[src/rtl/dac_pkg.sv]
// Shared types and constants for the DAC transmit path.
// Frame layout: {2'b00, power-down bits, sample[7:0], 4'b0000}, sent MSB first.
package dac_pkg;

    localparam int         FRAME_BITS = 16;
    localparam logic [1:0] PD_NORMAL  = 2'b00;

    typedef enum logic [2:0] {
        IDLE,
        POP,
        LOAD,
        SHIFT,
        GAP
    } dac_state_t;

    function automatic logic [FRAME_BITS-1:0] build_frame(input logic [1:0] pd,
                                                          input logic [7:0] sample);
        return {2'b00, pd, sample, 4'b0000};
    endfunction

endpackage

[src/rtl/dac_serializer.sv]
// Pops one sample per frame and shifts it out as a 16-bit cs/sclk/sdata frame.
// Latency: cs falls two cycles after leaving IDLE/GAP; cs low for 32*CLK_DIV cycles.
// Backpressure: pops only when enabled and data is present; dropping enable aborts the frame.
module dac_serializer
    import dac_pkg::*;
#(
    parameter int CLK_DIV    = 2,
    parameter int GAP_CYCLES = 2
) (
    input  logic       clk,
    input  logic       rst,
    input  logic       enable,
    input  logic [7:0] fifo_dat,
    input  logic       fifo_empty,
    output logic       fifo_rd,
    output logic       busy,
    output logic       cs,
    output logic       sclk,
    output logic       sdata
);

    localparam int DIV_W = $clog2(2*CLK_DIV + 1);
    localparam int GAP_W = $clog2(GAP_CYCLES + 1);

    localparam logic [DIV_W-1:0] DIV_HALF = DIV_W'(CLK_DIV - 1);
    localparam logic [DIV_W-1:0] DIV_LAST = DIV_W'(2*CLK_DIV - 1);
    localparam logic [GAP_W-1:0] GAP_LAST = GAP_W'(GAP_CYCLES - 1);
    localparam logic [4:0]       BIT_LAST = 5'(FRAME_BITS - 1);

    dac_state_t            state;
    logic [FRAME_BITS-1:0] shreg;
    logic [FRAME_BITS-1:0] load_frame;
    logic [4:0]            bit_cnt;
    logic [DIV_W-1:0]      div_cnt;
    logic [GAP_W-1:0]      gap_cnt;

    assign load_frame = build_frame(PD_NORMAL, fifo_dat);
    assign fifo_rd    = (state == POP);

    always_ff @(posedge clk or posedge rst) begin
        if (rst) begin
            state   <= IDLE;
            shreg   <= '0;
            bit_cnt <= '0;
            div_cnt <= '0;
            gap_cnt <= '0;
            busy    <= 1'b0;
            cs      <= 1'b1;
            sclk    <= 1'b1;
            sdata   <= 1'b0;
        end else if ((state == POP || state == LOAD || state == SHIFT) && !enable) begin
            // Abort: the popped sample is thrown away and the link parks in its idle levels.
            state   <= GAP;
            gap_cnt <= '0;
            cs      <= 1'b1;
            sclk    <= 1'b1;
            sdata   <= 1'b0;
        end else begin
            case (state)
                IDLE: begin
                    if (enable && !fifo_empty) begin
                        state <= POP;
                        busy  <= 1'b1;
                    end
                end
                POP: state <= LOAD;
                LOAD: begin
                    shreg   <= load_frame;
                    sdata   <= load_frame[FRAME_BITS-1];
                    cs      <= 1'b0;
                    sclk    <= 1'b1;
                    div_cnt <= '0;
                    bit_cnt <= '0;
                    state   <= SHIFT;
                end
                SHIFT: begin
                    if (div_cnt == DIV_LAST) begin
                        div_cnt <= '0;
                        if (bit_cnt == BIT_LAST) begin
                            state   <= GAP;
                            gap_cnt <= '0;
                            cs      <= 1'b1;
                            sclk    <= 1'b1;
                            sdata   <= 1'b0;
                        end else begin
                            bit_cnt <= bit_cnt + 1'b1;
                            shreg   <= shreg << 1;
                            sdata   <= shreg[FRAME_BITS-2];
                            sclk    <= 1'b1;
                        end
                    end else begin
                        div_cnt <= div_cnt + 1'b1;
                        if (div_cnt == DIV_HALF)
                            sclk <= 1'b0;
                    end
                end
                GAP: begin
                    // Skip IDLE when more data is waiting so frames stay back to back.
                    if (gap_cnt == GAP_LAST) begin
                        if (enable && !fifo_empty) begin
                            state <= POP;
                        end else begin
                            state <= IDLE;
                            busy  <= 1'b0;
                        end
                    end else begin
                        gap_cnt <= gap_cnt + 1'b1;
                    end
                end
                default: state <= IDLE;
            endcase
        end
    end

endmodule

[src/rtl/fifo.sv]
// Synchronous FIFO with registered read data and asynchronous reset.
// Latency: rd_dat is valid the cycle after rd_en; full/empty update the cycle after the write/pop.
// Backpressure: writes while full are dropped, even if a pop happens in the same cycle.
module fifo #(
    parameter int DEPTH = 16,
    parameter int WIDTH = 8
) (
    input  logic             clk,
    input  logic             rst,
    input  logic             wr_en,
    input  logic [WIDTH-1:0] wr_dat,
    input  logic             rd_en,
    output logic [WIDTH-1:0] rd_dat,
    output logic             full,
    output logic             empty
);

    localparam int AW = $clog2(DEPTH);

    logic [WIDTH-1:0] mem [DEPTH];
    logic [AW-1:0]    wr_ptr;
    logic [AW-1:0]    rd_ptr;
    logic [AW:0]      count;
    logic             wr_ok;
    logic             rd_ok;

    // Full is sampled before this cycle's pop, so a write into a full buffer is lost.
    assign wr_ok = wr_en && !full;
    assign rd_ok = rd_en && !empty;
    assign full  = (count == (AW+1)'(DEPTH));
    assign empty = (count == '0);

    always_ff @(posedge clk) begin
        if (wr_ok)
            mem[wr_ptr] <= wr_dat;
    end

    always_ff @(posedge clk or posedge rst) begin
        if (rst) begin
            wr_ptr <= '0;
            rd_ptr <= '0;
            count  <= '0;
            rd_dat <= '0;
        end else begin
            if (wr_ok)
                wr_ptr <= wr_ptr + 1'b1;
            if (rd_ok) begin
                rd_ptr <= rd_ptr + 1'b1;
                rd_dat <= mem[rd_ptr];
            end
            case ({wr_ok, rd_ok})
                2'b10:   count <= count + 1'b1;
                2'b01:   count <= count - 1'b1;
                default: count <= count;
            endcase
        end
    end

endmodule

[src/rtl/dac_controller.sv]
// Four-channel sample buffer feeding a 3-wire serial DAC; one channel selected by DAC_config[2:1].
// Latency: accepted write at edge T drives cs low at edge T+3 when idle and enabled.
// Backpressure: per-channel full flags (unselected channels read full); writes while full are dropped.
module dac_controller
    import dac_pkg::*;
#(
    parameter int FIFO_DEPTH = 16,
    parameter int CLK_DIV    = 2,
    parameter int GAP_CYCLES = 2
) (
    input  logic       clk,
    input  logic       rst,
    input  logic [7:0] DAC_config,
    input  logic       DAC_write_en_0,
    input  logic       DAC_write_en_1,
    input  logic       DAC_write_en_2,
    input  logic       DAC_write_en_3,
    input  logic [7:0] DAC_data_0,
    input  logic [7:0] DAC_data_1,
    input  logic [7:0] DAC_data_2,
    input  logic [7:0] DAC_data_3,
    output logic       DAC_fifo_full_0,
    output logic       DAC_fifo_full_1,
    output logic       DAC_fifo_full_2,
    output logic       DAC_fifo_full_3,
    output logic       busy,
    output logic       cs,
    output logic       sclk,
    output logic       sdata
);

    logic [1:0] sel;
    logic       wr_en;
    logic [7:0] wr_dat;
    logic       fifo_rd;
    logic [7:0] fifo_dat;
    logic       fifo_full;
    logic       fifo_empty;
    logic       cfg_unused;

    assign sel        = DAC_config[2:1];
    assign cfg_unused = ^DAC_config[7:3];

    always_comb begin
        wr_en  = 1'b0;
        wr_dat = DAC_data_0;
        case (sel)
            2'd0: begin wr_en = DAC_write_en_0; wr_dat = DAC_data_0; end
            2'd1: begin wr_en = DAC_write_en_1; wr_dat = DAC_data_1; end
            2'd2: begin wr_en = DAC_write_en_2; wr_dat = DAC_data_2; end
            default: begin wr_en = DAC_write_en_3; wr_dat = DAC_data_3; end
        endcase
    end

    // Unselected channels see a permanently full buffer so their writers hold off.
    assign DAC_fifo_full_0 = (sel == 2'd0) ? fifo_full : 1'b1;
    assign DAC_fifo_full_1 = (sel == 2'd1) ? fifo_full : 1'b1;
    assign DAC_fifo_full_2 = (sel == 2'd2) ? fifo_full : 1'b1;
    assign DAC_fifo_full_3 = (sel == 2'd3) ? fifo_full : 1'b1;

    fifo #(
        .DEPTH (FIFO_DEPTH),
        .WIDTH (8)
    ) u_fifo (
        .clk    (clk),
        .rst    (rst),
        .wr_en  (wr_en),
        .wr_dat (wr_dat),
        .rd_en  (fifo_rd),
        .rd_dat (fifo_dat),
        .full   (fifo_full),
        .empty  (fifo_empty)
    );

    dac_serializer #(
        .CLK_DIV    (CLK_DIV),
        .GAP_CYCLES (GAP_CYCLES)
    ) u_serializer (
        .clk        (clk),
        .rst        (rst),
        .enable     (DAC_config[0]),
        .fifo_dat   (fifo_dat),
        .fifo_empty (fifo_empty),
        .fifo_rd    (fifo_rd),
        .busy       (busy),
        .cs         (cs),
        .sclk       (sclk),
        .sdata      (sdata)
    );

endmodule

[config.mk]
export PLATFORM = asap7
export DESIGN_NAME = dac_controller
export DESIGN_NICKNAME = d
export VERILOG_FILES = /design/src/rtl/dac_pkg.sv /design/src/rtl/dac_serializer.sv /design/src/rtl/fifo.sv /design/src/rtl/dac_controller.sv
export SDC_FILE = /design/constraint.sdc
export NUM_CORES = 1
export LEC_CHECK = 0
export ABC_AREA = 1
export BUFFER_PORTS_ARGS = -buffer_cell BUFx2_ASAP7_75t_R
export CAP_MARGIN = 20
export CORE_MARGIN = 2
export CORE_UTILIZATION = 35
export CORNER = TC
export CTS_CLUSTER_DIAMETER = 8
export DETAILED_ROUTE_END_ITERATION = 8
export REMOVE_ABC_BUFFERS = 1
export SLEW_MARGIN = 30
export SYNTH_ARGS = -nofsm -noshare
export SYNTH_HDL_FRONTEND = slang
export SYNTH_SLANG_ARGS = --single-unit
[constraint.sdc]
# times in ps, capacitances in fF
create_clock -name clk -period 422 [get_ports clk]
set_input_delay 84.4 -clock clk [delete_from_list [all_inputs] [get_ports clk]]
set_output_delay 84.4 -clock clk [all_outputs]
set_load 2 [all_outputs]
==> impl_results.rst, run 1 <==
.. list-table::
   :header-rows: 1

   * - Metric
     - Value
   * - List of cells traversed by the critical path
     - AND2x2 > NAND2x1 > NOR2x1 > OR3x1 > BUFx2
   * - Post-DRT Antenna Nets
     - 0
   * - Footprint of the flip-flops and latches
     - 55.9 um^2
   * - Synthesized instance count
     - 931
   * - Global-route track usage on M3
     - 0.110
   * - Unrepaired setup endpoints after global routing
     - no
   * - Boundary pin count
     - 54
   * - Fraction of power consumed by sequential logic
     - 0.405
   * - Synth cell types
     - 41
   * - Layout-stage area growth over the synthesis result
     - 8.92%
   * - Count of filler cells inserted in the layout
     - 1653
   * - Primary flip-flop cell chosen by synthesis mapping
     - DFFHQNx1_ASAP7_75t_R
   * - Worst slew pin tran
     - 142 ps
   * - Clk_skew
     - 6.02 ps
   * - Number of slew-limit violations in the final report
     - 0
   * - Clock root buffer master
     - BUFx4_ASAP7_75t_R
   * - Cell Count, Final, Fillers Out
     - 1160
   * - First-pass detailed-route iteration total
     - 4
   * - Share of layout cells above drive strength 1
     - 0.239
   * - Combined area of the multi-input logic cells
     - 61.7 um^2
   * - Overflow after GRT
     - 0
   * - Residual DRC
     - 0
   * - GR M2 Demand/Resource
     - 0.142
   * - Clock H-tree levels
     - 4
   * - Final hold violations
     - 0
   * - Hold WC Path Type
     - input pin to asynchronous set/reset pin
   * - Switching portion of total power
     - 0.346
   * - Post-CTS setup repair buffer count
     - 0
   * - Half-perimeter wire length of the detailed placement result
     - 1690 um
   * - Clock-pin slew on the worst setup and hold paths
     - 19 ps
   * - Number of buffers inserted by hold repair at cts
     - 0
   * - Buffers added on ports
     - 48
   * - Cell Int Power
     - 1.85 mW
   * - Leak pwr
     - 103 nW
   * - Critical Path Source Type
     - flip-flop
   * - Fmax
     - 2670 MHz
   * - Combined area of all synthesized cells
     - 128 um^2
   * - Total wire length after detailed routing
     - 2540 um
   * - Routed via count divided by cell count
     - 7.02
   * - Count of standard-cell rows
     - 70
   * - Synthesis-stage register bit count
     - 177
   * - Power share of the combinational group
     - 0.425
   * - Cell count after placement
     - 1129
   * - GRT Max-Usage Layer
     - M2
   * - Antenna diode count
     - 0
   * - Portion of total power attributed to the clock network
     - 0.170
   * - Number of gates resized after cts
     - 0
   * - Count of clock tree sinks
     - 177
   * - Area of the core
     - 360 um^2
   * - Maximum number of pins on one net before global-route repair
     - 38
   * - Sequential share of the synthesized area
     - 0.435
   * - Remaining max-slew budget at the tightest pin
     - 0.557
   * - Via count
     - 8146
   * - Chip Width
     - 23.2 um
   * - Final clock period utilization by the worst path
     - 0.887
   * - Avg Synthesized Cell Area
     - 0.138 um^2
   * - Sort of element at the end of the critical path
     - output port
   * - Max Root-Sink Buffers
     - 2
   * - Count of nets after finishing
     - 1055
   * - Minimum period implied by the final worst setup slack
     - 374 ps
   * - Worst endpoint data arrival time
     - 290 ps
   * - Max_cap viols
     - 0
   * - WL/cell
     - 2.19 um
   * - Die height
     - 23.2 um
   * - Maximum fanout along the worst path
     - 4
   * - Peak supply drop
     - 4.40 mV
   * - Iteration-0 DRC Markers
     - 180
   * - Number of buffers inserted during clock tree synthesis
     - 17
   * - Gr usage total
     - 0.0577
   * - CTS tree
     - built
   * - Insertion delay to the later sink of the worst-skew pair
     - 88 ps
   * - RePlAce Congestion
     - 0.549
   * - Slowest cell on crit path
     - DFFASRHQNx1_ASAP7_75t_R
   * - Sw Pwr
     - 0.979 mW
   * - Largest stage delay on the critical path
     - 74 ps
   * - Setup violation total in the final timing report
     - 0
   * - Total die area
     - 536 um^2
   * - Post-route worst setup slack
     - 47.8 ps
   * - Global Route M4 Usage
     - 0.0142
   * - Power density normalized to cell area
     - 20200 nW/um^2
   * - Worst path required time
     - 338 ps
   * - Outcome
     - finished clean
   * - Type of the worst setup path
     - flip-flop to output port
   * - Via count of the first global-routing pass
     - 7292
   * - Initial core utilization
     - 0.356
   * - Wire length of the first global-routing pass
     - 3930 um
   * - Synth async-reset ratio
     - 0.277
   * - Yosys synthesis warning count
     - 1
   * - Post-place setup slack
     - 47.4 ps
[power groups by stage]
stage	clock network [mW]	logic, mW	registers [mW]
3_3_place_gp	0	1.19	1.16
3_5_place_dp	0	1.20	1.16
2_1_floorplan	0	1.01	1.16
5_1_grt	0.502	1.26	1.16
6_report	0.481	1.20	1.15
4_1_cts	0.486	1.20	1.15
[state kept, by name (all words and copies together), names as in the netlist]
register	cells
u_fifo.count	5
u_serializer.sclk	1
u_serializer.gap_cnt	2
u_serializer.bit_cnt	5
u_serializer.sdata	1
u_fifo.wr_ptr	4
u_fifo.mem	128
u_fifo.rd_dat	8
u_serializer.cs	1
u_fifo.rd_ptr	4
u_serializer.div_cnt	3
u_serializer.busy	1
u_serializer.shreg	11
u_serializer.state	3
[area by class of cell]
type                    instances  area share
tie cells                      49      0.0153
flip-flops and latches        177       0.400
inverters                      52      0.0169
clock buffers                  20      0.0335
repair buffers                 78      0.0446
multi-input cells             633       0.441
clock inverters                11      0.0198
well taps                     140      0.0292
[worst paths after layout]
path | from | to | slack [ps] | cells after the start
worst max register to register | u_serializer.state[2] | u_serializer.bit_cnt[3] | 57 | 9
worst min register to register | u_serializer.shreg[12] | u_serializer.shreg[13] | 56 | 1
worst min-delay path | rst | u_serializer.bit_cnt[4] | 6 | 2
worst max-delay path | u_fifo.count[1] | DAC_fifo_full_2 | 48 | 5
max in group asynchronous | rst | u_fifo.wr_ptr[1] | 310 | 3
min in group clk | DAC_config[0] | u_serializer.div_cnt[1] | 44 | 4
[through the flow]
step                      setup TNS (ps)  utilization  instance area [um^2]  hold slack (ps)  power, mW
after floorplan                    -1093            -                   122             53.4       2.17
after global placement                 0        0.368                   132             56.5       2.35
after detailed placement               0        0.368                   132             55.8       2.36
after CTS                              0        0.388                   140             3.00       2.83
after global routing                   0        0.388                   140            0.441       2.92
final                                  0        0.388                   140             6.46       2.83
[worst max-delay path: cells and delay by family, from the launching register on]
family                 cells  cell delay [ps]
buffers and inverters      1               23
AND/OR/NAND/NOR            4              104
flip-flops                 1               74
[cell usage in the layout, fill, tap and decap left out, types with 28 or more instances in the layout]
cell,synthesis,layout
AO21x1_ASAP7_75t_R,214,214
BUFx2_ASAP7_75t_R,38,48
BUFx3_ASAP7_75t_R,2,28
DFFASRHQNx1_ASAP7_75t_R,49,49
DFFHQNx1_ASAP7_75t_R,128,128
INVx1_ASAP7_75t_R,49,48
NAND2x1_ASAP7_75t_R,35,35
NOR2x1_ASAP7_75t_R,152,152
OA21x2_ASAP7_75t_R,67,67
TIEHIx1_ASAP7_75t_R,1,49
[per-layer routing]
metal  up-vias  routed length, um  share of wire
M7           -                  0              0
M6           0                  0              0
M5           0                 68          0.027
M4          58                136          0.054
M3         313               1200           0.47
M2        4533               1130           0.44
M1        3242                  -              -
[cell usage after synthesis, types with 2 or more instances]
master	number	area share
OA21x2_ASAP7_75t_R	67	0.053
AND3x4_ASAP7_75t_R	3	0.0048
BUFx2_ASAP7_75t_R	38	0.022
AOI21x1_ASAP7_75t_R	17	0.015
AOI221x1_ASAP7_75t_R	5	0.0079
BUFx12f_ASAP7_75t_R	12	0.025
NOR2x2_ASAP7_75t_R	2	0.0023
AND3x1_ASAP7_75t_R	17	0.012
AO21x2_ASAP7_75t_R	10	0.0079
AO221x1_ASAP7_75t_R	4	0.0045
DFFHQNx1_ASAP7_75t_R	128	0.29
OA211x2_ASAP7_75t_R	7	0.0064
AO22x1_ASAP7_75t_R	6	0.0061
INVx2_ASAP7_75t_R	2	0.00091
NAND3x1_ASAP7_75t_R	2	0.0025
AO32x1_ASAP7_75t_R	3	0.0027
XOR2x2_ASAP7_75t_R	12	0.015
BUFx3_ASAP7_75t_R	2	0.0014
OAI22x1_ASAP7_75t_R	5	0.0057
DFFASRHQNx1_ASAP7_75t_R	49	0.14
OA22x2_ASAP7_75t_R	5	0.0057
OAI21x1_ASAP7_75t_R	10	0.0091
AND2x2_ASAP7_75t_R	14	0.0095
NOR2x1_ASAP7_75t_R	152	0.10
INVx1_ASAP7_75t_R	49	0.017
AO21x1_ASAP7_75t_R	214	0.15
OR3x1_ASAP7_75t_R	25	0.017
NAND2x1_ASAP7_75t_R	35	0.024
AOI22x1_ASAP7_75t_R	3	0.0034
BUFx6f_ASAP7_75t_R	16	0.018
AND2x4_ASAP7_75t_R	4	0.0045
NAND2x2_ASAP7_75t_R	4	0.0045
[cell families after synthesis]
kind of cell    count (synthesis)  synth area share
buf+inv                       120            0.0839
simple gates                  262             0.188
xor+xnor                       13            0.0163
compound gates                356             0.274
other cells                     1          0.000341
flops                         177             0.435
fa+ha+maj                       2           0.00261
Note: power is estimated with default switching activity, not from simulation.
==> run 2, diff against run 1 <==
- CORE_ASPECT_RATIO: unset -> 1.4
==> run 2 against run 1 <==
Clock power rose by 24%. Register-to-register slack improved by 10 ps. Maximum frequency rose by 2.4%. Critical path type unchanged. Non-clock buffer count rose by 5. Highest routed layer unchanged. Largest power group unchanged. Cell count rose by 2.8%. Sequential share of layout area fell by 0.51 points.
==> impl_results.rst, run 2 (synthesized netlist as in run 1, its figures left out) <==
.. list-table::
   :header-rows: 1

   * - Metric
     - Value
   * - Outcome
     - finished clean
   * - Worst slew pin tran
     - 177 ps (+35.5 ps)
   * - Half-perimeter wire length of the detailed placement result
     - 1810 um (+7.4%)
   * - Cell count after placement
     - 1160 (+2.7%)
   * - FF-to-FF End
     - u_serializer.shreg[10]
   * - Insertion delay to the later sink of the worst-skew pair
     - 81 ps (-6 ps)
   * - Via count
     - 8088 (-0.71%)
   * - Number of buffers inserted during clock tree synthesis
     - 17 (unchanged)
   * - Clock root buffer master
     - BUFx8_ASAP7_75t_R
   * - DRT M2 WL
     - 1030 um (-8.8%)
   * - Minimum period implied by the final worst setup slack
     - 366 ps (-8.73 ps)
   * - Most frequent standard cell in the layout excluding fill and tap cells
     - AO21x1_ASAP7_75t_R
   * - Post-route worst setup slack
     - 56.5 ps (+8.73 ps)
   * - Maximum fanout along the worst path
     - 4 (unchanged)
   * - Unrepaired setup endpoints after global routing
     - no
   * - Sort of element at the end of the critical path
     - output port
   * - Number of gates resized after cts
     - 0 (unchanged)
   * - Iteration-0 DRC Markers
     - 201 (+12%)
   * - Clk_skew
     - 8.61 ps (+2.59 ps)
   * - Post-CTS setup repair buffer count
     - 0 (unchanged)
   * - Post-DRT Antenna Nets
     - 0 (unchanged)
   * - Worst endpoint data arrival time
     - 281 ps (-9 ps)
   * - Type of the worst setup path
     - flip-flop to output port
   * - Overall Power
     - 2.96 mW (+4.7%)
   * - Largest register FFs
     - 128 (unchanged)
   * - Remaining max-slew budget at the tightest pin
     - 0.446 (-0.111)
   * - Leak pwr
     - 107 nW (+3.7%)
   * - Via count of the first global-routing pass
     - 7500 (+2.9%)
   * - Cell Count, Final, Fillers Out
     - 1192 (+2.8%)
   * - Number of slew-limit violations in the final report
     - 0 (unchanged)
   * - Total die area
     - 538 um^2 (+0.40%)
   * - Max_cap viols
     - 0 (unchanged)
   * - Critical Path Source Type
     - flip-flop
   * - Fmax
     - 2740 MHz (+2.4%)
   * - Layout-stage area growth over the synthesis result
     - 10.3%
   * - Register-to-Register Setup Slack
     - 67 ps (+10 ps)
   * - Peak supply drop
     - 6.38 mV (+45%)
   * - Chip Width
     - 20.2 um (-13%)
   * - Clock-pin slew on the worst setup and hold paths
     - 15 ps (-3 ps)
   * - Die height
     - 26.7 um (+15%)
   * - Hold WC Path Type
     - input pin to asynchronous set/reset pin
   * - Overflow after GRT
     - 0 (unchanged)
   * - Post-place setup slack
     - 52.5 ps (+5.08 ps)
   * - Routed via count divided by cell count
     - 6.79 (-3.4%)
   * - Wire length on M4
     - 133 um (-2.2%)
   * - CTS tree
     - built
   * - Leading cell types in the layout, fill and taps excluded
     - AO21x1_ASAP7_75t_R, NOR2x1_ASAP7_75t_R, DFFHQNx1_ASAP7_75t_R, OA21x2_ASAP7_75t_R, BUFx2_ASAP7_75t_R
   * - Max Root-Sink Buffers
     - 2 (unchanged)
   * - Final clock period utilization by the worst path
     - 0.866 (-0.0207)
   * - Clock H-tree levels
     - 4 (unchanged)
   * - Gr usage total
     - 0.0584 (+0.000748)
   * - Antenna diode count
     - 0 (unchanged)
   * - Largest register by flop count
     - u_fifo.mem
   * - Largest registers in the final layout
     - u_fifo.mem: 128 flops, u_serializer.shreg: 11 flops, u_fifo.rd_dat: 8 flops
   * - Count of clock tree sinks
     - 177 (unchanged)
   * - Count of nets after finishing
     - 1060 (+0.47%)
   * - Power density normalized to cell area
     - 20900 nW/um^2 (+3.4%)
   * - RePlAce Congestion
     - 0.558 (+1.7%)
   * - Uppermost metal layer occupied by signal nets
     - M5
   * - Number of buffers inserted by hold repair at cts
     - 0 (unchanged)
   * - Boundary pin count
     - 54 (unchanged)
   * - Final hold violations
     - 0 (unchanged)
   * - Count of standard-cell rows
     - 83 (+19%)
   * - Worst path required time
     - 338 ps (about the same)
   * - Residual DRC
     - 0 (unchanged)
   * - Total wire length after detailed routing
     - 2620 um (+3.2%)
   * - Maximum number of pins on one net before global-route repair
     - 34 (-11%)
   * - Share of layout cells above drive strength 1
     - 0.244 (+0.00445)
   * - Reg2reg start
     - u_serializer.state[2]
   * - Area of the core
     - 361 um^2 (about the same)
   * - Initial core utilization
     - 0.356 (about the same)
   * - WL/cell
     - 2.19 um (+0.39%)
   * - Wire length of the first global-routing pass
     - 3990 um (+1.5%)
   * - Cell depth of the worst flop-to-flop path
     - 9 (unchanged)
   * - Buffers added on ports
     - 48 (unchanged)
   * - First-pass detailed-route iteration total
     - 4 (unchanged)
   * - Setup violation total in the final timing report
     - 0 (unchanged)
   * - M3 wirelength from detailed routing
     - 1370 um (+14%)
-- run 2: cell count changes in the layout (fill, tap and decap cells not counted), moves of 2 or more --
cell	change
BUFx10_ASAP7_75t_R	-13
BUFx16f_ASAP7_75t_R	+16
BUFx2_ASAP7_75t_R	+2
BUFx3_ASAP7_75t_R	+5
BUFx4f_ASAP7_75t_R	+2
CKINVDCx10_ASAP7_75t_R	-2
CKINVDCx5p33_ASAP7_75t_R	-2
CKINVDCx8_ASAP7_75t_R	-2
INVx3_ASAP7_75t_R	+3
INVx6_ASAP7_75t_R	-2
-- run 2: worst max-delay path, cell delays in order, from the launching register on --
cell and delay [ps]:
DFFASRHQNx1_ASAP7_75t_R 73, AND2x2_ASAP7_75t_R 31, NAND2x1_ASAP7_75t_R 21, NOR2x1_ASAP7_75t_R 23, OR3x1_ASAP7_75t_R 31, BUFx2_ASAP7_75t_R 23
-- run 2: area by class of cell --
type                            count  area (um^2)
Multi-Input combinational cell    633         61.7
Sequential cell                   177         55.9
Tie cell                           49         2.14
Fill cell                        1737          219
Timing Repair Buffer               83         6.74
Clock inverter                      4        0.321
Inverter                           52         2.36
Clock buffer                       28         7.70
Tap cell                          166         4.84
-- run 2: metrics by stage --
stage,hold WS (ps),util,TNS [ps],area [um^2]
detailed placement,56.2,0.371,0,134
CTS,30.1,0.393,0,142
global placement,55.9,0.370,0,133
global route,31.6,0.393,0,142
floorplan,53.4,-,-1093,122
finish,30.2,0.393,0,142
-- run 2: layer usage --
metal | GRT usage | vias to the layer above
M1 | - | 3253
M2 | 0.125 | 4495
M3 | 0.127 | 287
M4 | 0.0128 | 53
M5 | 0.0172 | 0
M6 | 0 | 0
M7 | 0 | -
-- run 2: how the worst max path moves through the flow --
stage	start	endpoint	cells after the start	slack [ps]
2_1_floorplan	u_fifo.rd_ptr[0]	u_fifo.rd_dat[0]	7	-135
3_3_place_gp	DAC_config[1]	u_fifo.mem[13][6]	9	55
3_5_place_dp	DAC_config[1]	u_fifo.mem[13][6]	9	52
4_1_cts	u_fifo.count[1]	DAC_fifo_full_0	5	52
5_1_grt	u_fifo.count[1]	DAC_fifo_full_1	5	45
6_report	u_fifo.count[1]	DAC_fifo_full_2	5	56
-- run 2: where the power goes --
group / switching [mW] / leakage, nW / internal, mW
logic: 0.563 / 56.6 / 0.656
registers: 0.198 / 37.9 / 0.948
clock network: 0.208 / 12.4 / 0.388
==> run 3, diff against run 2 <==
- ABC_AREA: 1 -> unset
- CAP_MARGIN: 20 -> 30
==> run 3 against run 2 <==
Utilization shrank 0.56 points. Clock power is 6.2% lower. Synthesized area increased by 3.1%. Clock skew fell by 1.0 ps. Global-route usage fell by 0.16 points. Wire length is 1.2% lower. Setup slack better by 6.8 ps. Register-to-register slack worse by 4 ps. Non-clock buffer count decreased by 21. Sequential share of layout area down 0.56 points. Cell count rose by 2.3%. Highest routed layer unchanged.
==> impl_results.rst, run 3 <==
.. list-table::
   :header-rows: 1

   * - Metric
     - Value
   * - Cell Count, Final, Fillers Out
     - 1220 (+2.3%)
   * - Share of layout cells above drive strength 1
     - 0.255 (+0.0111)
   * - Sort of element at the end of the critical path
     - flip-flop
   * - Fin Setup TNS
     - 0 ps (unchanged)
   * - Gr usage total
     - 0.0568 (-0.00163)
   * - Largest register by flop count
     - u_fifo.mem
   * - Footprint of the flip-flops and latches
     - 55.9 um^2 (unchanged)
   * - List of cells traversed by the critical path
     - INVx1 > AND3x1 > AO221x1 > INVx2 > OA211x2 > AO21x1
   * - Max Root-Sink Buffers
     - 2 (unchanged)
   * - Count of standard-cell rows
     - 84 (+1.2%)
   * - Worst slew pin tran
     - 227 ps (+49.6 ps)
   * - Iteration-0 DRC Markers
     - 210 (+4.5%)
   * - Insertion delay to the later sink of the worst-skew pair
     - 80 ps (about the same)
   * - First-pass detailed-route iteration total
     - 4 (unchanged)
   * - Count of nets after finishing
     - 1086 (+2.5%)
   * - Most frequent standard cell in the layout excluding fill and tap cells
     - AO21x1_ASAP7_75t_R
   * - Worst endpoint data arrival time
     - 427 ps (+146 ps)
   * - Slowest cell on crit path
     - DFFASRHQNx1_ASAP7_75t_R
   * - Synthesized instance count
     - 993 (+6.7%)
   * - Final hold violations
     - 0 (unchanged)
   * - Number of buffers inserted during clock tree synthesis
     - 17 (unchanged)
   * - Type of the worst setup path
     - flip-flop to flip-flop
   * - Clk_skew
     - 7.57 ps (-1.04 ps)
   * - Critical Path Source Type
     - flip-flop
   * - Library cell with the highest instance count after synthesis
     - AO21x1_ASAP7_75t_R
   * - Clock-pin slew on the worst setup and hold paths
     - 14 ps (about the same)
   * - Peak supply drop
     - 6.06 mV (-5.0%)
   * - Post-route worst setup slack
     - 63.3 ps (+6.85 ps)
   * - CP Buf/Inv Count
     - 2 (+1)
   * - Die height
     - 27.0 um (+1.3%)
   * - Residual DRC
     - 0 (unchanged)
   * - Outcome
     - finished clean
   * - Initial core utilization
     - 0.357 (+0.000759)
   * - Combined area of all synthesized cells
     - 132 um^2 (+3.1%)
   * - Synth top area cells
     - DFFHQNx1_ASAP7_75t_R, DFFASRHQNx1_ASAP7_75t_R, AO21x1_ASAP7_75t_R
   * - Maximum fanout along the worst path
     - 11 (+7)
   * - Leading cell types in the layout, fill and taps excluded
     - AO21x1_ASAP7_75t_R, DFFHQNx1_ASAP7_75t_R, NAND2x1_ASAP7_75t_R, NOR2x1_ASAP7_75t_R, INVx1_ASAP7_75t_R
   * - Maximum number of pins on one net before global-route repair
     - 80 (+140%)
   * - Number of buffers inserted by hold repair at cts
     - 0 (unchanged)
   * - Sequential share of the synthesized area
     - 0.422 (-0.0132)
   * - Via count
     - 8453 (+4.5%)
   * - Largest registers in the final layout
     - u_fifo.mem: 128 flops, u_serializer.shreg: 11 flops, u_fifo.rd_dat: 8 flops
   * - Number of gates resized after cts
     - 0 (unchanged)
   * - Post-Route Hold Slack
     - 34.8 ps (+4.61 ps)
   * - Total wire length after detailed routing
     - 2580 um (-1.2%)
   * - Wire length of the first global-routing pass
     - 3990 um (about the same)
   * - Standard cell area after detailed placement
     - 136 um^2 (+1.9%)
   * - Hold WC Path Type
     - input pin to asynchronous set/reset pin
   * - Count of clock tree sinks
     - 177 (unchanged)
   * - Overflow after GRT
     - 0 (unchanged)
   * - Fmax
     - 2790 MHz (+1.9%)
   * - WL/cell
     - 2.12 um (-3.5%)
   * - Post-layout utilization of the core
     - 0.387 (-0.00562)
   * - Largest stage delay on the critical path
     - 97 ps (+24 ps)
   * - Yosys synthesis warning count
     - 1 (unchanged)
   * - Primary flip-flop cell chosen by synthesis mapping
     - DFFHQNx1_ASAP7_75t_R
   * - Chip Width
     - 20.4 um (+1.2%)
   * - Layout-stage area growth over the synthesis result
     - 8.53%
   * - Clock root buffer master
     - BUFx8_ASAP7_75t_R
   * - Biggest area consumer among synthesized cells
     - DFFHQNx1_ASAP7_75t_R
   * - CTS tree
     - built
   * - Synth cell types
     - 40 (-2.4%)
   * - Buffers added on ports
     - 48 (unchanged)
   * - Combined area of the multi-input logic cells
     - 64.9 um^2 (+5.2%)
   * - Routed via count divided by cell count
     - 6.93 (+2.1%)
   * - Finished Cell Area
     - 144 um^2 (+1.4%)
   * - Post-DRT Antenna Nets
     - 0 (unchanged)
   * - Post-CTS setup repair buffer count
     - 0 (unchanged)
   * - Number of slew-limit violations in the final report
     - 0 (unchanged)
   * - Most common library cells after synthesis
     - AO21x1_ASAP7_75t_R, DFFHQNx1_ASAP7_75t_R, NAND2x1_ASAP7_75t_R
   * - Post-place setup slack
     - 26.1 ps (-26.4 ps)
   * - Area of the core
     - 371 um^2 (+2.9%)
   * - Setup violation total in the final timing report
     - 0 (unchanged)
   * - Via count of the first global-routing pass
     - 7506 (+0.080%)
   * - Final clock period utilization by the worst path
     - 0.850 (-0.0162)
   * - Cell count after placement
     - 1188 (+2.4%)
   * - Avg Synthesized Cell Area
     - 0.133 um^2 (-3.3%)
   * - Synthesis-stage register bit count
     - 177 (unchanged)
   * - RePlAce Congestion
     - 0.554 (-0.84%)
   * - Antenna diode count
     - 0 (unchanged)
   * - Unrepaired setup endpoints after global routing
     - no
   * - Synth async-reset ratio
     - 0.277 (unchanged)
   * - Fraction of post-synthesis cell area in the top cell type by area
     - 0.282 (-0.00880)
   * - Overall Power
     - 2.86 mW (-3.4%)
   * - Count of filler cells inserted in the layout
     - 1811 (+4.3%)
   * - Leak pwr
     - 107 nW (-0.13%)
   * - Minimum period implied by the final worst setup slack
     - 359 ps (-6.85 ps)
   * - Critical path's top delay family
     - compound AO/OA/AOI/OAI gates
   * - Clock H-tree levels
     - 4 (unchanged)
   * - Boundary pin count
     - 54 (unchanged)
   * - Power density normalized to cell area
     - 19900 nW/um^2 (-4.8%)
   * - Remaining max-slew budget at the tightest pin
     - 0.291 (-0.155)
   * - Half-perimeter wire length of the detailed placement result
     - 1750 um (-3.8%)
   * - Largest register FFs
     - 128 (unchanged)
   * - Max_cap viols
     - 0 (unchanged)
   * - Total die area
     - 552 um^2 (+2.6%)
   * - Worst path required time
     - 491 ps (+153 ps)
-- run 3: worst paths after layout --
check	end	cells past startpoint	from	slack (ps)
max	u_serializer.shreg[6]	6	u_serializer.state[1]	63
min	u_fifo.count[1]	2	rst	35
max reg2reg	u_serializer.shreg[6]	6	u_serializer.state[1]	63
min reg2reg	u_fifo.mem[12][1]	1	u_fifo.mem[12][1]	51
max in group asynchronous	u_fifo.wr_ptr[1]	3	rst	275
min in group clk	u_serializer.state[1]	2	DAC_config[0]	37
-- run 3: logic make-up (layout without fill, tap and decap cells) --
logic type	count (synthesis)	after routing	share of synthesized area
compound gates	293	293	0.228
simple gates	342	342	0.245
xor+xnor	11	11	0.0133
flops	177	177	0.422
fa+ha+maj	3	3	0.00352
buf+inv	166	177	0.0876
other cells	1	49	0.000330
-- run 3: final cells by class --
| class | instances | area share |
|---|---|---|
| tap | 168 | 0.0341 |
| sequential | 177 | 0.389 |
| clock buffer | 26 | 0.0485 |
| inverter | 83 | 0.0256 |
| multi-input combinational | 649 | 0.451 |
| timing repair buffer | 62 | 0.0333 |
| tie | 49 | 0.0149 |
| clock inverter | 6 | 0.00335 |
-- run 3: power by group --
| group | leakage (nW) | internal (mW) | total (mW) | switching [mW] |
|---|---|---|---|---|
| logic | 57.6 | 0.591 | 1.13 | 0.543 |
| registers | 37.7 | 0.943 | 1.17 | 0.224 |
| clock network | 11.3 | 0.351 | 0.559 | 0.208 |
| total | 107 | 1.89 | 2.86 | 0.974 |
-- run 3: per-layer routing --
| layer | wire length, um | global-route usage |
|---|---|---|
| M2 | 977 | 0.119 |
| M3 | 1390 | 0.124 |
| M4 | 155 | 0.0143 |
| M5 | 63 | 0.0164 |
| M6 | 0 | 0 |
| M7 | 0 | 0 |
